<file path="config.mk">
export PLATFORM = asap7
export DESIGN_NAME = tmr_cap_filt
export DESIGN_NICKNAME = d
export VERILOG_FILES = /design/src/rtl/tmr_cap_filt_pkg.sv /design/src/rtl/tmr_cap_smp_div.sv /design/src/rtl/tmr_cap_filt.sv
export SDC_FILE = /design/constraint.sdc
export NUM_CORES = 1
export LEC_CHECK = 0
export BUFFER_PORTS_ARGS = -buffer_cell BUFx2_ASAP7_75t_R
export CORE_MARGIN = 1
export CORE_UTILIZATION = 50
export CORNER = TC
export CTS_CLUSTER_SIZE = 14
export DETAILED_ROUTE_END_ITERATION = 8
export PLACE_DENSITY = 0.74
export SKIP_CTS_REPAIR_TIMING = 1
export SYNTH_ARGS = -nofsm -noshare
export SYNTH_HDL_FRONTEND = slang
export SYNTH_SLANG_ARGS = --single-unit
export TNS_END_PERCENT = 5
</file>
<file path="constraint.sdc">
# times in ps, capacitances in fF
create_clock -name clk_i -period 360 [get_ports clk_i]
set_input_delay 54 -clock clk_i [delete_from_list [all_inputs] [get_ports clk_i]]
set_output_delay 54 -clock clk_i [all_outputs]
set_load 1 [all_outputs]
</file>
<file path="src/rtl/tmr_cap_filt_pkg.sv">
// Shared types and defaults for the timer capture input conditioning stage.
// Edge-select encoding and the edge qualification helper live here.
package tmr_cap_filt_pkg;

    localparam int TMR_CAP_SDIV_WIDTH = 8;
    localparam int TMR_CAP_FILT_WIDTH = 4;
    localparam int TMR_CAP_PSC_WIDTH  = 3;

    typedef enum logic [1:0] {
        TMR_CAP_EDGE_RISE = 2'b00,
        TMR_CAP_EDGE_FALL = 2'b01,
        TMR_CAP_EDGE_BOTH = 2'b10,
        TMR_CAP_EDGE_NONE = 2'b11
    } cap_edge_e;

    // lvl is the new filtered level after the edge event
    function automatic logic edge_match(input logic [1:0] sel,
                                        input logic       lvl);
        logic m;
        m = 1'b0;
        unique case (cap_edge_e'(sel))
            TMR_CAP_EDGE_RISE: m = lvl;
            TMR_CAP_EDGE_FALL: m = ~lvl;
            TMR_CAP_EDGE_BOTH: m = 1'b1;
            TMR_CAP_EDGE_NONE: m = 1'b0;
        endcase
        return m;
    endfunction

endpackage

</file>
<file path="src/rtl/tmr_cap_smp_div.sv">
// Sample-tick divider for the capture filter.
// Ticks once every sdiv_i+1 enabled cycles; held at zero while disabled.
module tmr_cap_smp_div #(
    parameter int WIDTH = 8
) (
    input  logic             clk_i,
    input  logic             rst_i,
    input  logic             en_i,
    input  logic [WIDTH-1:0] sdiv_i,
    output logic             tick_o
);

    logic [WIDTH-1:0] sdiv_cnt;

    // >= so a lowered period ticks at once instead of wrapping
    assign tick_o = en_i && (sdiv_cnt >= sdiv_i);

    always_ff @(posedge clk_i or posedge rst_i) begin
        if (rst_i) begin
            sdiv_cnt <= '0;
        end else if (!en_i || tick_o) begin
            sdiv_cnt <= '0;
        end else begin
            sdiv_cnt <= sdiv_cnt + 1'b1;
        end
    end

endmodule

</file>
<file path="src/rtl/tmr_cap_filt.sv">
// Capture pin conditioning: synchroniser, sampled-run glitch filter,
// edge select and edge prescaler feeding the timer capture channel.
module tmr_cap_filt
    import tmr_cap_filt_pkg::*;
#(
    parameter int SDIV_WIDTH = TMR_CAP_SDIV_WIDTH,
    parameter int FILT_WIDTH = TMR_CAP_FILT_WIDTH,
    parameter int PSC_WIDTH  = TMR_CAP_PSC_WIDTH
) (
    input  logic                  clk_i,
    input  logic                  rst_i,
    input  logic                  en_i,
    input  logic [SDIV_WIDTH-1:0] sdiv_i,
    input  logic [FILT_WIDTH-1:0] flen_i,
    input  logic [1:0]            esel_i,
    input  logic [PSC_WIDTH-1:0]  psc_i,
    input  logic                  cap_i,
    output logic                  cap_o,
    output logic                  cap_pls_o,
    output logic                  glitch_o
);

    logic                  s_meta;
    logic                  s_smp;
    logic                  tick;
    logic [FILT_WIDTH-1:0] run_cnt;
    logic [FILT_WIDTH-1:0] run_nxt;
    logic [PSC_WIDTH-1:0]  psc_cnt;
    logic [PSC_WIDTH-1:0]  psc_nxt;
    logic                  cap_nxt;
    logic                  glitch_nxt;
    logic                  pls_nxt;
    logic                  edge_evt;
    logic                  edge_qual;

    always_ff @(posedge clk_i or posedge rst_i) begin
        if (rst_i) begin
            s_meta <= 1'b0;
            s_smp  <= 1'b0;
        end else begin
            s_meta <= cap_i;
            s_smp  <= s_meta;
        end
    end

    tmr_cap_smp_div #(
        .WIDTH (SDIV_WIDTH)
    ) u_smp_div (
        .clk_i  (clk_i),
        .rst_i  (rst_i),
        .en_i   (en_i),
        .sdiv_i (sdiv_i),
        .tick_o (tick)
    );

    always_comb begin
        cap_nxt    = cap_o;
        run_nxt    = run_cnt;
        glitch_nxt = 1'b0;
        edge_evt   = 1'b0;
        if (!en_i) begin
            cap_nxt = s_smp;
            run_nxt = '0;
        end else if (tick) begin
            if (s_smp == cap_o) begin
                run_nxt    = '0;
                glitch_nxt = (run_cnt != '0);
            end else if (run_cnt >= flen_i) begin
                cap_nxt  = s_smp;
                run_nxt  = '0;
                edge_evt = 1'b1;
            end else begin
                run_nxt = run_cnt + 1'b1;
            end
        end
    end

    assign edge_qual = edge_evt && edge_match(esel_i, s_smp);

    always_comb begin
        psc_nxt = psc_cnt;
        pls_nxt = 1'b0;
        if (!en_i) begin
            psc_nxt = '0;
        end else if (edge_qual) begin
            if (psc_cnt >= psc_i) begin
                pls_nxt = 1'b1;
                psc_nxt = '0;
            end else begin
                psc_nxt = psc_cnt + 1'b1;
            end
        end
    end

    always_ff @(posedge clk_i or posedge rst_i) begin
        if (rst_i) begin
            cap_o     <= 1'b0;
            cap_pls_o <= 1'b0;
            glitch_o  <= 1'b0;
            run_cnt   <= '0;
            psc_cnt   <= '0;
        end else begin
            cap_o     <= cap_nxt;
            cap_pls_o <= pls_nxt;
            glitch_o  <= glitch_nxt;
            run_cnt   <= run_nxt;
            psc_cnt   <= psc_nxt;
        end
    end

endmodule

</file>
==> flow_summary.yaml, run 1 <==
run_status:
  status: "completed"
floorplan:
  start_util_pct: 52.9
  die-area_sq_um: 63.1
  rows: 21
  die_width_um: 7.94
  die_h_um: 7.94
  io_pins: 24
  coreArea_sq_um: 33.4
critical_path:
  critical_path_class: "flop to flop"
  reg2reg_from: "u_smp_div.sdiv_cnt[0]"
  critPathArrivalTime_ps: 329
  required_ps: 389
  cp_max_fo: 5
  crit_buf_inv: 0
  crit_chain: "OA211x2 -> OA22x2 -> MAJx2 -> OA21x2 -> OR5x1 -> OAI21x1"
  cpPeakStageDelay_ps: 81
  regToRegSetupSlack_ps: 60
  r2r_cells: 6
  r2r-end: "psc_cnt[1]"
  cp_slowest_cell: "DFFASRHQNx1"
  cp-start-kind: "flop"
  cp_top_family: "compound AO/OA/AOI/OAI gates"
  startpoint: "u_smp_div.sdiv_cnt[0]"
  end_kind: "flop"
  critical_path_depth: 6
logic_synthesis:
  yosys_register_bits: 20
  seq_area_frac_synth_pct: 42.9
  ys_async_sr_fraction_pct: 100
  postSynthCellCount: 123
  synth_area_sq_um: 17.7
  syn_area_per_cell_sq_um: 0.144
  synth_ff_type: "DFFASRHQNx1"
  ys_warn_count: 1
  yosysUniqueCellTypes: 29
placed_design:
  pre_cts_ws_ps: 60.3
  portBuffers: 23
  gp_congestion: 0.494
  place_area_sq_um: 21.2
  place_hpwl_um: 232
sta:
  slew_headroom_pct: 47.3
  setup_viol: 0
  slew_viol_final: 0
  hold_viol: 0
  tns_ps: 0
  period_minus_slack_ps: 300
  max_freq_mhz: 3330
  grt_setup_unrepaired: "false"
  period_share_pct: 83.3
  setup_ws_ps: 60.0
  skew_ps: 4.92
  worstMarginPinSlew_ps: 169
flow_run:
  maxCapViolCount: 0
global_route:
  grt_max_degree: 21
  overflow: 0
  grt_pass1_vias: 1245
  track_usage_pct: 6.33
  grt_pass1_wl_um: 504
cts:
  clk_pin_slew_ps: 35
  cts.htree.levels: 1
  tritoncts: "done"
  clock_tree.buffer_depth: 2
  cts_buffers: 3
  root_buffer: "BUFx2"
  clk_latency_ps: 47
  cts_sinks: 20
pwr:
  cellPowerDensity_mw_per_mm2: 4620
  p_leak_uw: 0.0147
  peakVddDrop_v: 0.00312
  p_total_uw: 100
min_path:
  hp-start: "cap_i"
  hold_depth: 2
  min_path_type: "input pin to flop"
  min_to: "s_meta"
route:
  wl_m2_um: 114
  dr.pass1.iters: 3
  wl_per_cell_um: 1.38
  m4_length_um: 23
  via_count: 1257
  wirelength_um: 292
  first_iter_violations: 25
  ant_nets: 0
  drc: 0
  wl_m3_um: 139
  via_per_inst: 5.96
final_layout:
  postLayoutCellArea_sq_um: 21.7
  n_antenna_cell: 0
  regArea_sq_um: 7.58
  syn_to_final_growth_pct: 23.0
  multi_input_area_sq_um: 9.19
  n_fill_cell: 192
  nets: 191
  drive_gt1_share_pct: 36.1
  final_core_util_pct: 65.1
[worst max path at each step]
stage / slack, ps / end
5_1_grt: 54 / psc_cnt[1]
6_report: 60 / psc_cnt[1]
4_1_cts: 60 / run_cnt[1]
3_3_place_gp: 67 / run_cnt[1]
3_5_place_dp: 60 / psc_cnt[1]
2_1_floorplan: 72 / psc_cnt[1]
[per-layer routing]
metal	GRT usage (%)	up-vias	share of wire [%]
M5	2.50	0	4.8
M3	12.6	67	48
M2	13.5	677	39
M7	0	-	0
M6	0	0	0
M4	2.62	15	7.9
M1	-	498	-
[logic make-up (layout without fill, tap and decap cells)]
logic type,Yosys count,count (layout),share of synthesized area (%)
and+or+nand+nor,45,45,23.1
AOI/OAI and AO/OA,29,29,19.4
xor gates and xnor gates,7,7,6.52
buffers and inverters,17,44,4.79
DFF,20,20,42.9
other,1,20,0.248
adders and majority gates,4,4,2.97
[through the flow]
step	instances	hold WS, ps
after global placement	206	48.1
final	211	18.2
after floorplan	142	43.6
after detailed placement	206	49.1
after global routing	211	14.6
after CTS	210	1.12
[sequential cells by signal (all words and copies together), names as in the netlist]
register / cells
run_cnt: 4
s_meta: 1
glitch_o: 1
psc_cnt: 3
cap_pls_o: 1
cap_o: 1
s_smp: 1
u_smp_div.sdiv_cnt: 8
[Yosys cell counts, types with 2 or more instances]
cell | count | share of area, %
AO21x1 | 7 | 3.5
AOI211x1 | 2 | 2.0
NAND2x1 | 7 | 3.5
DFFASRHQNx1 | 20 | 43
MAJx2 | 4 | 3.0
AO32x1 | 2 | 1.3
XNOR2x1 | 2 | 2.0
XNOR2x2 | 2 | 1.8
INVx1 | 16 | 4.0
AND3x1 | 9 | 4.5
OR2x2 | 5 | 2.5
AND2x2 | 7 | 3.5
OA21x2 | 4 | 2.3
OAI21x1 | 3 | 2.0
NOR2x1 | 5 | 2.5
OR3x1 | 7 | 3.5
XOR2x2 | 3 | 2.7
AO22x1 | 2 | 1.5
AND4x1 | 2 | 1.2
OA211x2 | 4 | 2.6
OA22x2 | 2 | 1.7
[cell type report]
type	count	area share, %
tap	42	5.64
tie	20	4.03
inverter	16	3.22
sequential	20	34.9
timing repair buffer	24	8.06
clock buffer	4	1.81
multi-input combinational	85	42.3
[placed cells by master (no fill, tap or decap), types with 7 or more instances in the layout]
| master | count |
|---|---|
| AO21x1 | 7 |
| OR3x1 | 7 |
| AND2x2 | 7 |
| BUFx2 | 27 |
| NAND2x1 | 7 |
| INVx1 | 16 |
| TIEHIx1 | 20 |
| AND3x1 | 9 |
| DFFASRHQNx1 | 20 |
[power by group]
| part | switching, uW | internal [uW] | leakage [uW] |
|---|---|---|---|
| sequential | 1.73 | 40.7 | 0.00298 |
| clock | 19.7 | 17.9 | 0.000443 |
| combinational | 10.2 | 10.2 | 0.0113 |
| total | 31.6 | 68.7 | 0.0147 |
Note: power is estimated with default switching activity, not from simulation.
==> run 2, diff against run 1 <==
--- a/config.mk
+++ b/config.mk
@@ -5,13 +5,14 @@
 export SDC_FILE = /design/constraint.sdc
 export NUM_CORES = 1
 export LEC_CHECK = 0
+export ABC_AREA = 1
 export BUFFER_PORTS_ARGS = -buffer_cell BUFx2_ASAP7_75t_R
 export CORE_MARGIN = 1
 export CORE_UTILIZATION = 50
 export CORNER = TC
 export CTS_CLUSTER_SIZE = 14
 export DETAILED_ROUTE_END_ITERATION = 8
-export PLACE_DENSITY = 0.74
+export PLACE_DENSITY = 0.75
 export SKIP_CTS_REPAIR_TIMING = 1
 export SYNTH_ARGS = -nofsm -noshare
 export SYNTH_HDL_FRONTEND = slang
==> constraint.sdc (replaced) <==
# times in ps, capacitances in fF
create_clock -name clk_i -period 245 [get_ports clk_i]
set_input_delay 36.75 -clock clk_i [delete_from_list [all_inputs] [get_ports clk_i]]
set_output_delay 36.75 -clock clk_i [all_outputs]
set_load 1 [all_outputs]
==> run 2 against run 1 <==
  * Largest cell class unchanged
  * Total power grew 71%
  * Synthesized area grew 19%
  * Combinational power grew to 2.7 times the previous value
  * Setup slack lost 82 ps
  * Clock power grew 21%
  * Largest power group unchanged
  * Maximum frequency grew 12%
  * The run now ends with setup timing unresolved
  * Die area grew 14%
==> flow_summary.yaml, run 2 <==
run_status:
  status: "complete, but fails checks"
  violations: "setup timing"
pwr:
  intPower_uw: 106
  p_switching_uw: 65.3
  seq_power_share_pct: 41.2
  cellPowerDensity_mw_per_mm2: 6270
  p_total_uw: 172
  p_clk_share_pct: 26.5
  p_leak_uw: 0.0215
  comb_power_share_pct: 32.3
  peakVddDrop_v: 0.00231
  swShare_pct: 38.0
route:
  wirelength_um: 346
  dr.pass1.iters: 2
  via_count: 1475
  first_iter_violations: 4
  via_per_inst: 5.36
  ant_nets: 0
  wl_per_cell_um: 1.26
  drc: 0
sta:
  skew_ps: 4.91
  slew_viol_final: 0
  worstMarginPinSlew_ps: 177
  setup_ws_ps: -22.4
  max_freq_mhz: 3740
  hold_viol: 0
  grt_setup_unrepaired: "true"
  setup_viol: 18
  slew_headroom_pct: 44.6
  period_share_pct: 109
  period_minus_slack_ps: 267
  worst_hold_slack_ps: 9.28
final_layout:
  reg_top3: "u_smp_div.sdiv_cnt x8, run_cnt x4, psc_cnt x3"
  max_flop_register: "u_smp_div.sdiv_cnt"
  final_cell_mix: "28 x BUFx2, 26 x INVx1, 26 x NAND2x1, 25 x BUFx3"
  n_antenna_cell: 0
  nets: 251
  n_fill_cell: 218
  largest_register_ffs: 8
  final_common_cell: "BUFx2"
  drive_gt1_share_pct: 37.1
  syn_to_final_growth_pct: 30.6
  finalNonFillerCells: 275
placed_design:
  portBuffers: 23
  dp_cells: 266
  place_hpwl_um: 290
  gp_congestion: 0.495
global_route:
  track_usage_pct: 6.45
  grt_pass1_wl_um: 582
  grt_max_degree: 21
  overflow: 0
  grt_pass1_vias: 1493
logic_synthesis:
  yosys-top-cells-count: "26 x INVx1, 26 x NAND2x1, 20 x DFFASRHQNx1, 20 x NOR2x1, 7 x OAI21x1"
  yosys_register_bits: 20
  synth_area_sq_um: 21.0
  postSynthCellCount: 156
  synth_ff_type: "DFFASRHQNx1"
  synth_top_area_share_pct: 36.1
  syn_area_per_cell_sq_um: 0.135
  ys_warn_count: 1
  synthTopCellsByArea: "DFFASRHQNx1 36%, NAND2x1 11%, NOR2x1 8.3%, INVx1 5.4%, AND3x4 4.9%"
  seq_area_frac_synth_pct: 36.1
  synth_top_cell_by_area: "DFFASRHQNx1"
  yosysUniqueCellTypes: 31
  ys_async_sr_fraction_pct: 100
critical_path:
  end_kind: "flop"
  reg2reg_from: "u_smp_div.sdiv_cnt[7]"
  r2r-end: "u_smp_div.sdiv_cnt[1]"
  r2r_cells: 8
  cp-start-kind: "flop"
  required_ps: 278
  regToRegSetupSlack_ps: -22
  critical_path_class: "flop to flop"
  critPathArrivalTime_ps: 301
  cp_max_fo: 6
min_path:
  min_to: "glitch_o"
  hp-start: "en_i"
  hold_depth: 2
  min_path_type: "input pin to flop"
floorplan:
  die_width_um: 8.48
  die_h_um: 8.48
  rows: 23
  io_pins: 24
  coreArea_sq_um: 39.9
  die-area_sq_um: 71.9
  start_util_pct: 52.6
cts:
  clk_latency_ps: 48
  tritoncts: "done"
  cts.htree.levels: 1
  root_buffer: "BUFx2"
  clk_pin_slew_ps: 37
  cts_buffers: 3
  cts_sinks: 20
  clock_tree.buffer_depth: 2
flow_run:
  maxCapViolCount: 0
## run 2: changes by cell type after synthesis, sizes merged, moves of 4 or more
cell,delta
NOR2,+18
NAND2,+20
OAI21,+4
INV,+12
AOI21,+5
OA211,-4
XOR2,+6
AO21,-4
OR2,-4
## run 2: power by group through the flow
stage,clock [uW],sequential [uW],combinational [uW]
floorplan,0,72.2,40.3
global placement,0,73.0,52.0
detailed placement,0,73.2,52.9
CTS,47.1,71.0,53.1
global route,49.5,71.0,58.2
finish,45.5,70.7,55.6
## run 2: layout make-up
type | count | area [sq um] | share of cell area, %
inverters | 28 | 1.25 | 4.57
clock buffers | 3 | 0.219 | 0.798
clock inverters | 1 | 0.0729 | 0.266
well taps | 46 | 1.34 | 4.89
repair buffers | 52 | 4.30 | 15.7
flip-flops and latches | 20 | 7.58 | 27.7
tie cells | 20 | 0.875 | 3.19
multi-input cells | 105 | 11.8 | 42.9
## run 2: metrics by stage
step | worst slack [ps] | utilization, % | setup TNS, ps | cell area, sq um
2_1_floorplan | -18.0 | - | -200 | 21.8
5_1_grt | -31.1 | 68.7 | -457 | 27.4
3_5_place_dp | -16.5 | 66.9 | -219 | 26.7
4_1_cts | -24.4 | 67.7 | -310 | 27.0
6_report | -22.4 | 68.7 | -288 | 27.4
3_3_place_gp | -14.4 | 66.9 | -184 | 26.7
## run 2: worst max-delay path, cell delays in order (launching register included)
cell and delay (ps):
DFFASRHQNx1 77, XOR2x1 34, NAND2x1 18, INVx1 13
AOI21x1 24, NAND2x2 16, NOR2x2 19, BUFx6f 24
AND3x4 25
## run 2: logic make-up after synthesis
logic type      count (synthesis)  share of synthesized area [%]
compound gates                 21                           11.9
xor+xnor                       10                           7.92
fa+ha+maj                       2                           1.25
buf+inv                        30                           7.64
flops                          20                           36.1
other cells                     1                          0.208
simple gates                   72                           35.0
## run 2: worst max-delay path by stage
stage	start	endpoint	slack, ps	depth (start not counted)
2_1_floorplan	u_smp_div.sdiv_cnt[6]	u_smp_div.sdiv_cnt[3]	-18	8
3_5_place_dp	u_smp_div.sdiv_cnt[7]	run_cnt[1]	-16	9
3_3_place_gp	u_smp_div.sdiv_cnt[7]	u_smp_div.sdiv_cnt[4]	-14	8
6_report	u_smp_div.sdiv_cnt[7]	u_smp_div.sdiv_cnt[1]	-22	8
4_1_cts	u_smp_div.sdiv_cnt[1]	run_cnt[1]	-24	9
5_1_grt	u_smp_div.sdiv_cnt[1]	run_cnt[1]	-31	9
## run 2: routing by layer
layer,wire length (um),part of all wire (%),vias up,GRT usage (%)
M6,0,0,0,0
M2,112,32,797,11.9
M7,0,0,-,0
M4,26,7.5,15,1.67
M5,17,4.9,0,2.75
M3,189,55,61,14.9
M1,-,-,602,-
==> run 3, diff against run 2 <==
--- a/config.mk
+++ b/config.mk
@@ -12,6 +12,7 @@
 export CORNER = TC
 export CTS_CLUSTER_SIZE = 14
 export DETAILED_ROUTE_END_ITERATION = 8
+export GPL_TIMING_DRIVEN = 0
 export PLACE_DENSITY = 0.75
 export SKIP_CTS_REPAIR_TIMING = 1
 export SYNTH_ARGS = -nofsm -noshare
==> run 3 against run 2 <==
  * Count of clock-buffer cells in the layout is the same
  * Highest routed layer unchanged
  * Maximum frequency shrank 2.6%
  * Final cell count decreased by 7.6%
  * The flow still finishes with violations (setup timing)
  * Sequential power is essentially flat
  * Sequential share of layout area rose by 1.8 points
  * Wire length decreased by 3.2%
  * Hold slack gained 1.6 ps
==> flow_summary.yaml, run 3 (synthesis results as in run 2) <==
floorplan:
  die-area_sq_um: 71.9
  rows: 23
  io_pins: 24
  die_width_um: 8.48
  coreArea_sq_um: 39.9
  start_util_pct: 52.6
  die_h_um: 8.48
route:
  drc: 0
  via_per_inst: 5.32
  wirelength_um: 335
  first_iter_violations: 18
  dr.pass1.iters: 2
  via_count: 1351
  wl_per_cell_um: 1.32
  ant_nets: 0
run_status:
  status: "complete, but fails checks"
  violations: "setup timing"
critical_path:
  end_kind: "flop"
  startpoint: "u_smp_div.sdiv_cnt[4]"
  cp_max_fo: 5
  cpPeakStageDelay_ps: 85
  cp_slowest_cell: "DFFASRHQNx1"
  crit_chain: "XOR2x1 -> NAND2x1 -> NOR2x1 -> OAI21x1 -> NAND2x2 -> NOR2x2 -> BUFx12f -> AND3x4"
  critical_path_class: "flop to flop"
  required_ps: 275
  crit_buf_inv: 1
  reg2reg_from: "u_smp_div.sdiv_cnt[4]"
  cp_top_family: "simple AND/OR/NAND/NOR gates"
  cp-start-kind: "flop"
  critPathArrivalTime_ps: 305
final_layout:
  syn_to_final_growth_pct: 22.4
  nets: 231
  n_antenna_cell: 0
  finalNonFillerCells: 254
  max_flop_register: "u_smp_div.sdiv_cnt"
  final_core_util_pct: 64.4
  final_common_cell: "BUFx2"
  final_cell_mix: "28 x BUFx2, 26 x INVx1, 26 x NAND2x1"
  postLayoutCellArea_sq_um: 25.7
  reg_top3: "u_smp_div.sdiv_cnt x8, run_cnt x4, psc_cnt x3"
  largest_register_ffs: 8
  drive_gt1_share_pct: 30.8
sta:
  hold_viol: 0
  slew_headroom_pct: 48.0
  skew_ps: 3.50
  setup_ws_ps: -29.5
  max_freq_mhz: 3640
  slew_viol_final: 0
  worstMarginPinSlew_ps: 166
  grt_setup_unrepaired: "true"
  period_minus_slack_ps: 274
  tns_ps: -389
  setup_viol: 18
  period_share_pct: 112
cts:
  clk_pin_slew_ps: 32
  cts_buffers: 3
  clock_tree.buffer_depth: 2
  root_buffer: "BUFx2"
  tritoncts: "done"
  cts.htree.levels: 1
  cts_sinks: 20
  clk_latency_ps: 45
pwr:
  cellPowerDensity_mw_per_mm2: 6370
  p_total_uw: 164
  p_leak_uw: 0.0180
  peakVddDrop_v: 0.00229
flow_run:
  maxCapViolCount: 0
global_route:
  grt_max_degree: 21
  track_usage_pct: 6.13
  grt_pass1_wl_um: 539
  overflow: 0
  grt_pass1_vias: 1371
placed_design:
  dp_cells: 244
  portBuffers: 23
  place_hpwl_um: 276
  gp_congestion: 0.483
  place_area_sq_um: 24.8
min_path:
  min_path_type: "input pin to flop"
  hp-start: "en_i"
==> run 3: worst paths after layout <==
check,slack [ps],end,depth (start not counted)
hold reg to reg,46,s_smp,1
setup / recovery,-29,u_smp_div.sdiv_cnt[1],8
setup reg to reg,-29,u_smp_div.sdiv_cnt[1],8
min in group asynchronous,25,s_meta,2
max in group asynchronous,187,psc_cnt[2],2
hold / removal,11,glitch_o,2
==> run 3: routing by layer <==
layer	wire, um	GRT usage (%)	up-vias
M1	-	-	560
M2	115	11.3	727
M3	177	13.5	49
M4	25	2.03	15
M5	17	3.00	0
M6	0	0	0
M7	0	0	-
==> run 3: area by class of cell <==
class / instances / area [sq um]
Buffer: 2 / 0.350
Clock buffer: 3 / 0.219
Fill cell: 231 / 14.2
Inverter: 28 / 1.25
Multi-Input combinational cell: 105 / 11.8
Sequential cell: 20 / 7.58
Tap cell: 46 / 1.34
Tie cell: 20 / 0.875
Timing Repair Buffer: 30 / 2.32
==> run 3: power breakdown <==
part | internal, uW | switching (uW) | total, uW
combinational | 24.3 | 28.4 | 52.8
sequential | 65.4 | 5.34 | 70.8
clock | 12.8 | 27.3 | 40.1
total | 103 | 61.1 | 164
==> run 3: metrics by stage <==
step	setup slack [ps]	hold WS [ps]
2_1_floorplan	-18.0	26.4
3_3_place_gp	-29.9	42.3
3_5_place_dp	-31.7	42.2
4_1_cts	-38.9	-15.5
5_1_grt	-39.2	7.72
6_report	-29.5	10.9
==> run 3: worst reg2reg max path, stage by stage, from the launching register on <==
cell         delay, ps
DFFASRHQNx1         85
XOR2x1              35
NAND2x1             15
NOR2x1              14
OAI21x1             17
NAND2x2             17
NOR2x2              25
BUFx12f             26
AND3x4              25
